--- src/rtl/adc128s102_responder.sv ---
// adc128s102_responder: SPI slave that emulates an ADC128S102, serving 12-bit channel samples framed by cs_n.
module adc128s102_responder #(
    parameter int SYNC_STAGES = 2,
    parameter logic [2:0] RESET_ADDR = 3'b000
) (
    input  logic        clk_128M,
    input  logic        reset,
    input  logic        cs_n,
    input  logic        sck,
    input  logic        din,
    input  logic [95:0] ch_data,
    output logic        dout,
    output logic        dout_oe,
    output logic [2:0]  addr_cur,
    output logic        frame_done,
    output logic        frame_abort
);
    typedef enum logic [1:0] {IDLE, ACTIVE, OVERRUN} state_t;
    state_t state, state_next;
    logic [SYNC_STAGES-1:0] cs_sync, sck_sync, din_sync, live;
    logic cs_dly, sck_dly, armed;
    logic cs_s, sck_s, din_s, cs_fall, cs_rise, sck_fall, sck_rise;
    logic [15:0] shift_reg, shift_next;
    logic [4:0] bit_cnt, cnt_next;
    logic [2:0] addr_nxt, an_next, ac_next;
    logic done_next, abort_next;
    assign cs_s = cs_sync[SYNC_STAGES-1];
    assign sck_s = sck_sync[SYNC_STAGES-1];
    assign din_s = din_sync[SYNC_STAGES-1];
    assign cs_fall = cs_dly & ~cs_s & armed;
    assign cs_rise = ~cs_dly & cs_s;
    assign sck_fall = sck_dly & ~sck_s;
    assign sck_rise = ~sck_dly & sck_s;
    assign dout_oe = state != IDLE;
    assign dout = dout_oe & shift_reg[15];
    // Synchronize pins; armed requires a genuinely high cs after reset so a low-held cs_n cannot start a frame
    always_ff @(posedge clk_128M) begin
        if (reset) begin
            cs_sync  <= '1;
            sck_sync <= '1;
            din_sync <= '1;
            cs_dly   <= 1'b1;
            sck_dly  <= 1'b1;
            live     <= '0;
            armed    <= 1'b0;
        end else begin
            cs_sync  <= {cs_sync[SYNC_STAGES-2:0], cs_n};
            sck_sync <= {sck_sync[SYNC_STAGES-2:0], sck};
            din_sync <= {din_sync[SYNC_STAGES-2:0], din};
            cs_dly   <= cs_s;
            sck_dly  <= sck_s;
            live     <= {live[SYNC_STAGES-2:0], 1'b1};
            armed    <= armed | (live[SYNC_STAGES-1] & cs_s);
        end
    end
    // State and datapath registers
    always_ff @(posedge clk_128M) begin
        if (reset) begin
            state       <= IDLE;
            shift_reg   <= '0;
            bit_cnt     <= '0;
            addr_nxt    <= '0;
            addr_cur    <= RESET_ADDR;
            frame_done  <= 1'b0;
            frame_abort <= 1'b0;
        end else begin
            state       <= state_next;
            shift_reg   <= shift_next;
            bit_cnt     <= cnt_next;
            addr_nxt    <= an_next;
            addr_cur    <= ac_next;
            frame_done  <= done_next;
            frame_abort <= abort_next;
        end
    end
    // Frame sequencing: load on cs fall, shift on sck fall, count and capture address on sck rise
    always_comb begin
        state_next = state;
        shift_next = shift_reg;
        cnt_next   = bit_cnt;
        an_next    = addr_nxt;
        ac_next    = addr_cur;
        done_next  = 1'b0;
        abort_next = 1'b0;
        case (state)
            IDLE: begin
                if (cs_fall) begin
                    state_next = ACTIVE;
                    shift_next = {4'b0000, ch_data[12*addr_cur +: 12]};
                    cnt_next   = '0;
                    an_next    = '0;
                end
            end
            ACTIVE: begin
                if (cs_rise) begin
                    state_next = IDLE;
                    abort_next = 1'b1;
                end else if (sck_fall) begin
                    shift_next = {shift_reg[14:0], 1'b0};
                end else if (sck_rise) begin
                    cnt_next = bit_cnt + 5'd1;
                    if (bit_cnt == 5'd2) an_next[2] = din_s;
                    if (bit_cnt == 5'd3) an_next[1] = din_s;
                    if (bit_cnt == 5'd4) an_next[0] = din_s;
                    if (bit_cnt == 5'd15) begin
                        ac_next    = addr_nxt;
                        done_next  = 1'b1;
                        state_next = OVERRUN;
                    end
                end
            end
            OVERRUN: begin
                if (cs_rise) state_next = IDLE;
                else if (sck_fall) shift_next = {shift_reg[14:0], 1'b0};
            end
            default: state_next = IDLE;
        endcase
    end
endmodule

--- config.mk ---
export PLATFORM = asap7
export DESIGN_NAME = adc128s102_responder
export DESIGN_NICKNAME = d
export VERILOG_FILES = /design/src/rtl/adc128s102_responder.sv
export SDC_FILE = /design/constraint.sdc
export NUM_CORES = 1
export LEC_CHECK = 0
export BUFFER_PORTS_ARGS = -buffer_cell BUFx3_ASAP7_75t_R
export CAP_MARGIN = 5
export CORE_MARGIN = 2.5
export CORE_UTILIZATION = 47
export CORNER = BC
export CTS_CLUSTER_DIAMETER = 40
export CTS_CLUSTER_SIZE = 14
export DETAILED_ROUTE_END_ITERATION = 7
export PLACE_DENSITY = 0.76
export SLEW_MARGIN = 15
export SYNTH_ARGS = -nofsm -noshare
export SYNTH_HDL_FRONTEND = slang
export SYNTH_SLANG_ARGS = --single-unit
--- constraint.sdc ---
# times in ps, capacitances in fF
create_clock -name clk_128M -period 160 [get_ports clk_128M]
set_input_delay 24 -clock clk_128M [delete_from_list [all_inputs] [get_ports clk_128M]]
set_output_delay 24 -clock clk_128M [all_outputs]
set_load 5 [all_outputs]
==> results.yml, run 1 <==
clock_tree:
  cts_max_path_buffers: 2
  cts_max_level: 2
  path_clk_slew_ps: 32
  clkLatencyLatePin_ps: 42
  cts_root_buf: "BUFx2"
  numCtsBuffers: 5
  tritoncts: "built"
  clock_sinks: 42
logic_synthesis:
  synth_area_um2: 42.18
  synth-seq-area-share_pct: 29.04
  synth_fp_nets: 449
  syn_area_per_cell_um2: 0.1212
  yosysWarnings: 1
  synth_cells: 348
  ys_types: 32
  synth_seq_cells: 42
power_and_ir_drop:
  p_seq_share_pct: 49.7
  internal-power_mw: 0.6079
  p_clk_share_pct: 29.5
  p_leak_nw: 42.43
  combPwrFrac_pct: 20.7
  max-vdd-ir-drop_uv: 5612
  p_per_area_nw_per_um2: 14260
  sw_frac_of_total_pct: 25.98
  p_sw_mw: 0.2133
final_layout:
  area_growth_pct: 36.54
  drive_above_1_share_pct: 56.58
  largest_reg_flops: 16
  diodes: 0
  fin_util_pct: 66.77
  fillCellCount: 460
  final_nets: 586
  final_cell_mix: "BUFx3, OA211x2, INVx1"
  register_area_um2: 12.29
  multi_input_area_um2: 25.97
  final_common_cell: "BUFx3"
worst_setup_path:
  required_ps: 189
  crit_family: "flip-flops"
  cp.depth: 6
  path_buf_inv: 2
  cpMaxStageDelayCell: "DFFHQNx1"
  crit_type: "flip-flop to flip-flop"
  crit_chain: "BUFx6f -> BUFx12f -> NAND2x1 -> OA211x2 -> OR4x1 -> AOI221x1"
  cp.arrival_ps: 209
  cp-end-kind: "flip-flop"
  rr_worst_depth: 6
  cp_max_fo: 18
  start_kind: "flip-flop"
  crit_path_max_incr_delay_ps: 46
drt:
  drt_pre_antenna_iters: 4
  drc: 0
  antenna_left: 0
  drt_wl_total_mm: 1.218
  vias: 3722
  wl_per_cell_um: 2.199
  viasPerCell: 6.718
  drt_iter0_drc: 79
timing:
  min_period_ps: 179.4
  tns_ps: -353.3
  whs_ps: 4.238
  relSlewSlack_pct: 71.14
  max_freq_mhz: 5575
  finalSetupViolations: 32
  fin_skew_ps: 4.063
  fin_crit_sh_pct: 112.1
  slew_violations: 0
  rsz0062_at_grt: "yes"
  layout_setup_ws_ps: -19.38
  worst_slew_pin_slew_ps: 92.34
  finalHoldViolCount: 0
run_status:
  violations: "setup timing"
  status: "finished with violations"
grt:
  grt_usage_pct: 6.793
  grt_first_pass_wirelength_mm: 1.836
  grt_pass1_vias: 3579
  grt_max_degree: 29
  overflow: 0
floorplan:
  start_util_pct: 48.90
  fp.dieW_um: 14.47
  ios: 108
  core_um2: 86.26
  die_area_um2: 209.5
  fp.dieH_um: 14.47
  row_count: 34
worst_hold_path:
  hold_depth: 3
  hold_class: "input port to flip-flop"
placement:
  io_buffers: 107
  place.gp.congestion: 0.5710
  dpl.hpwl_mm: 1.011
job:
  maxCapViolations: 0
==> worst paths after layout <==
check                           slack (ps)   startpoint            end
worst min-delay path                     4          sck    sck_sync[0]
worst min register to register          31      live[0]        live[1]
worst max register to register         -19  addr_cur[0]  shift_reg[11]
worst max-delay path                   -19  addr_cur[0]  shift_reg[11]
==> layer usage <==
layer	wire [um]	part of all wire, %	global-route usage (%)	vias up
M5	112	9.2	3.943	0
M3	518	43	12.26	261
M2	378	31	12.00	1882
M1	-	-	-	1503
M6	0	0	0	0
M4	209	17	5.537	76
M7	0	0	0	-
==> metrics by stage <==
stage	worst slack, ps	instance area [um2]	power [mW]	std cells
final	-19.38	57.59	0.8212	554
after global routing	-23.86	57.59	0.8408	554
after CTS	-17.98	56.56	0.8183	545
after detailed placement	-15.79	54.21	0.5867	530
after global placement	-15.02	54.21	0.5857	530
after floorplan	-9.291	42.68	0.5008	348
==> repair_timing <==
action / CTS / global route
setup buffers: 3 / 9
gates resized for setup: 29 / 6
cloned: 1 / 0
pin swaps: 3 / 8
endpoints found under the setup margin: 29 / 32
hold endpoints to repair: 3 / 0
hold buffers: 3 / 0
==> layout make-up <==
| cell class | instances | share of cell area (%) |
|---|---|---|
| multi-input cells | 238 | 45.09 |
| repair buffers | 152 | 24.89 |
| flip-flops and latches | 42 | 21.34 |
| inverters | 45 | 3.722 |
| well taps | 68 | 3.443 |
| clock buffers | 6 | 1.038 |
| clock inverters | 2 | 0.3291 |
| repair inverters | 1 | 0.1519 |
==> cell families (layout without fill, tap and decap cells) <==
family                 count (synthesis)  after routing  synth area share, %
AND/OR/NAND/NOR                      125            125                27.13
AO/OA/AOI/OAI                        112            112                33.18
buffers and inverters                 68            206                10.27
flip-flops                            42             42                29.04
XOR/XNOR                               1              1               0.3802
==> synthesized netlist by cell type <==
| cell type | number | area share, % |
|---|---|---|
| AO21x1 | 17 | 3.5 |
| AO21x2 | 1 | 0.24 |
| OR4x1 | 13 | 3.1 |
| OA211x2 | 43 | 12 |
| INVx5 | 1 | 0.24 |
| OR3x1 | 11 | 2.3 |
| INVx1 | 42 | 4.4 |
| NOR3x1 | 1 | 0.38 |
| BUFx12f | 1 | 0.62 |
| INVx2 | 2 | 0.28 |
| AO32x1 | 2 | 0.55 |
| BUFx6f | 4 | 1.4 |
| AOI221x1 | 11 | 5.3 |
| OA21x2 | 15 | 3.6 |
| AND2x4 | 1 | 0.35 |
| NAND2x1 | 39 | 8.1 |
| AOI211x1 | 12 | 5.0 |
| BUFx4f | 1 | 0.28 |
| BUFx2 | 12 | 2.1 |
| BUFx3 | 5 | 1.0 |
| OAI21x1 | 2 | 0.55 |
| AND4x2 | 1 | 0.28 |
| AND4x1 | 1 | 0.24 |
| OR2x2 | 19 | 3.9 |
| XOR2x2 | 1 | 0.38 |
| AND3x1 | 4 | 0.83 |
| OR5x1 | 3 | 0.83 |
| AND2x2 | 21 | 4.4 |
| AOI21x1 | 9 | 2.5 |
| AND5x1 | 2 | 0.55 |
| DFFHQNx1 | 42 | 29 |
| NOR2x1 | 9 | 1.9 |
==> power by group through the flow <==
stage	Clock (mW)	Combinational, mW	Sequential (mW)
2_1_floorplan	0	0.0776	0.423
3_3_place_gp	0	0.162	0.424
3_5_place_dp	0	0.163	0.424
4_1_cts	0.241	0.169	0.408
5_1_grt	0.255	0.177	0.409
6_report	0.242	0.170	0.408
==> tightest hold or removal path, delay by kind of cell <==
| kind | cells | cell delay [ps] |
|---|---|---|
| buffers and inverters | 2 | 22 |
| AND/OR/NAND/NOR | 1 | 15 |
Note: power is estimated with default switching activity, not from simulation.
==> inputs of run 2 (changes only) <==
--- a/config.mk
+++ b/config.mk
@@ -13,7 +13,7 @@
 export CTS_CLUSTER_DIAMETER = 40
 export CTS_CLUSTER_SIZE = 14
 export DETAILED_ROUTE_END_ITERATION = 7
-export PLACE_DENSITY = 0.76
+export PLACE_DENSITY = 0.9
 export SLEW_MARGIN = 15
 export SYNTH_ARGS = -nofsm -noshare
 export SYNTH_HDL_FRONTEND = slang
==> results.yml, run 2 (synthesis results as in run 1) <==
final_layout:
  area_growth_pct: 40.17
  final_cell_mix: "BUFx3, OA211x2, INVx1"
  final_area_um2: 59.12
  fin_util_pct: 68.54
  final_common_cell: "BUFx3"
  diodes: 0
  finalNonFillerCells: 567
  final_nets: 599
  largest_reg_flops: 16
  drive_above_1_share_pct: 57.72
power_and_ir_drop:
  max-vdd-ir-drop_uv: 6220
  p_per_area_nw_per_um2: 14820
  total_power_mw: 0.8764
  p_leak_nw: 44.55
worst_setup_path:
  start_kind: "flip-flop"
  cp.arrival_ps: 215
  cp-end-kind: "flip-flop"
  required_ps: 192
  cp_max_fo: 23
  crit_type: "flip-flop to flip-flop"
floorplan:
  row_count: 34
  fp.dieW_um: 14.47
  fp.dieH_um: 14.47
  start_util_pct: 48.90
  ios: 108
  die_area_um2: 209.5
  core_um2: 86.26
drt:
  viasPerCell: 6.829
  wl_m2_um: 378
  wl_m3_um: 577
  drt_wl_total_mm: 1.302
  wl_per_cell_um: 2.296
  drc: 0
  vias: 3872
  drt_pre_antenna_iters: 4
  routed.top_layer: "M5"
  antenna_left: 0
  wl_m4_um: 232
  drt_iter0_drc: 76
job:
  maxCapViolations: 0
timing:
  relSlewSlack_pct: 83.17
  min_period_ps: 182.5
  max_freq_mhz: 5479
  tns_ps: -429.9
  whs_ps: 3.594
  fin_crit_sh_pct: 114.1
  fin_skew_ps: 4.642
  finalSetupViolations: 31
  layout_setup_ws_ps: -22.52
  slew_violations: 0
  finalHoldViolCount: 0
  worst_slew_pin_slew_ps: 53.84
  rsz0062_at_grt: "yes"
clock_tree:
  clkLatencyLatePin_ps: 43
  numCtsBuffers: 5
  cts_max_level: 2
  cts_max_path_buffers: 2
  clock_sinks: 42
  tritoncts: "built"
  cts_root_buf: "BUFx2"
  path_clk_slew_ps: 34
placement:
  place_inst: 534
  post-place-ws_ps: -14.63
  place.gp.congestion: 0.5810
  dpl.hpwl_um: 984.1
  io_buffers: 107
  dpl-instance-area_um2: 54.62
grt:
  grt_pass1_vias: 3803
  grt_usage_pct: 6.905
  grt_max_degree: 34
  grt_first_pass_wirelength_mm: 1.879
  overflow: 0
worst_hold_path:
  hold_class: "input port to flip-flop"
run_status:
  status: "finished with violations"
  violations: "setup timing"
==> run 2: cell count changes in the layout (fill, tap and decap cells not counted), moves of 2 or more <==
cell / change
BUFx6f: +3
BUFx3: +8
BUFx2: +2
INVx8: +2
==> run 2: repair_timing <==
action / CTS / global route
endpoints found under the setup margin: 29 / 33
gates resized for setup: 26 / 14
endpoints found under the hold margin: 8 / 0
pin swaps: 7 / 5
cloned: 1 / 3
setup buffers: 10 / 6
hold buffers: 5 / 0
==> run 2: routing by layer <==
metal | vias to the layer above | global-route usage, %
M1 | 1529 | -
M2 | 1967 | 12.16
M3 | 292 | 13.11
M4 | 84 | 5.238
M5 | 0 | 3.562
M6 | 0 | 0
M7 | - | 0
==> run 2: worst paths after layout <==
| kind | start | end | slack, ps | depth (start not counted) |
|---|---|---|---|---|
| worst max-delay path | addr_cur[0] | shift_reg[3] | -23 | 6 |
| worst min-delay path | sck | sck_sync[0] | 4 | 3 |
| worst max register to register | addr_cur[0] | shift_reg[3] | -23 | 6 |
| worst min register to register | din_sync[0] | din_sync[1] | 31 | 1 |
==> run 2: power breakdown <==
group          switching, mW  total [mW]  internal, mW
clock                  0.154       0.293         0.139
sequential           0.00598       0.408         0.402
combinational         0.0624       0.175         0.113
==> run 2: final cells by class <==
class	instances	area (um2)
Clock buffer	6	0.8019
Fill cell	367	27.13
Timing Repair inverter	2	0.2916
Inverter	45	2.143
Clock inverter	2	0.2187
Sequential cell	42	12.29
Multi-Input combinational cell	238	25.97
Tap cell	68	1.983
Timing Repair Buffer	164	15.43
==> run 2: critical path: stages (launching register included) <==
cell and delay (ps):
DFFHQNx2 56, BUFx6f 24, INVx8 13, AO21x1 18
AOI211x1 14, OR4x1 28, AOI221x1 12
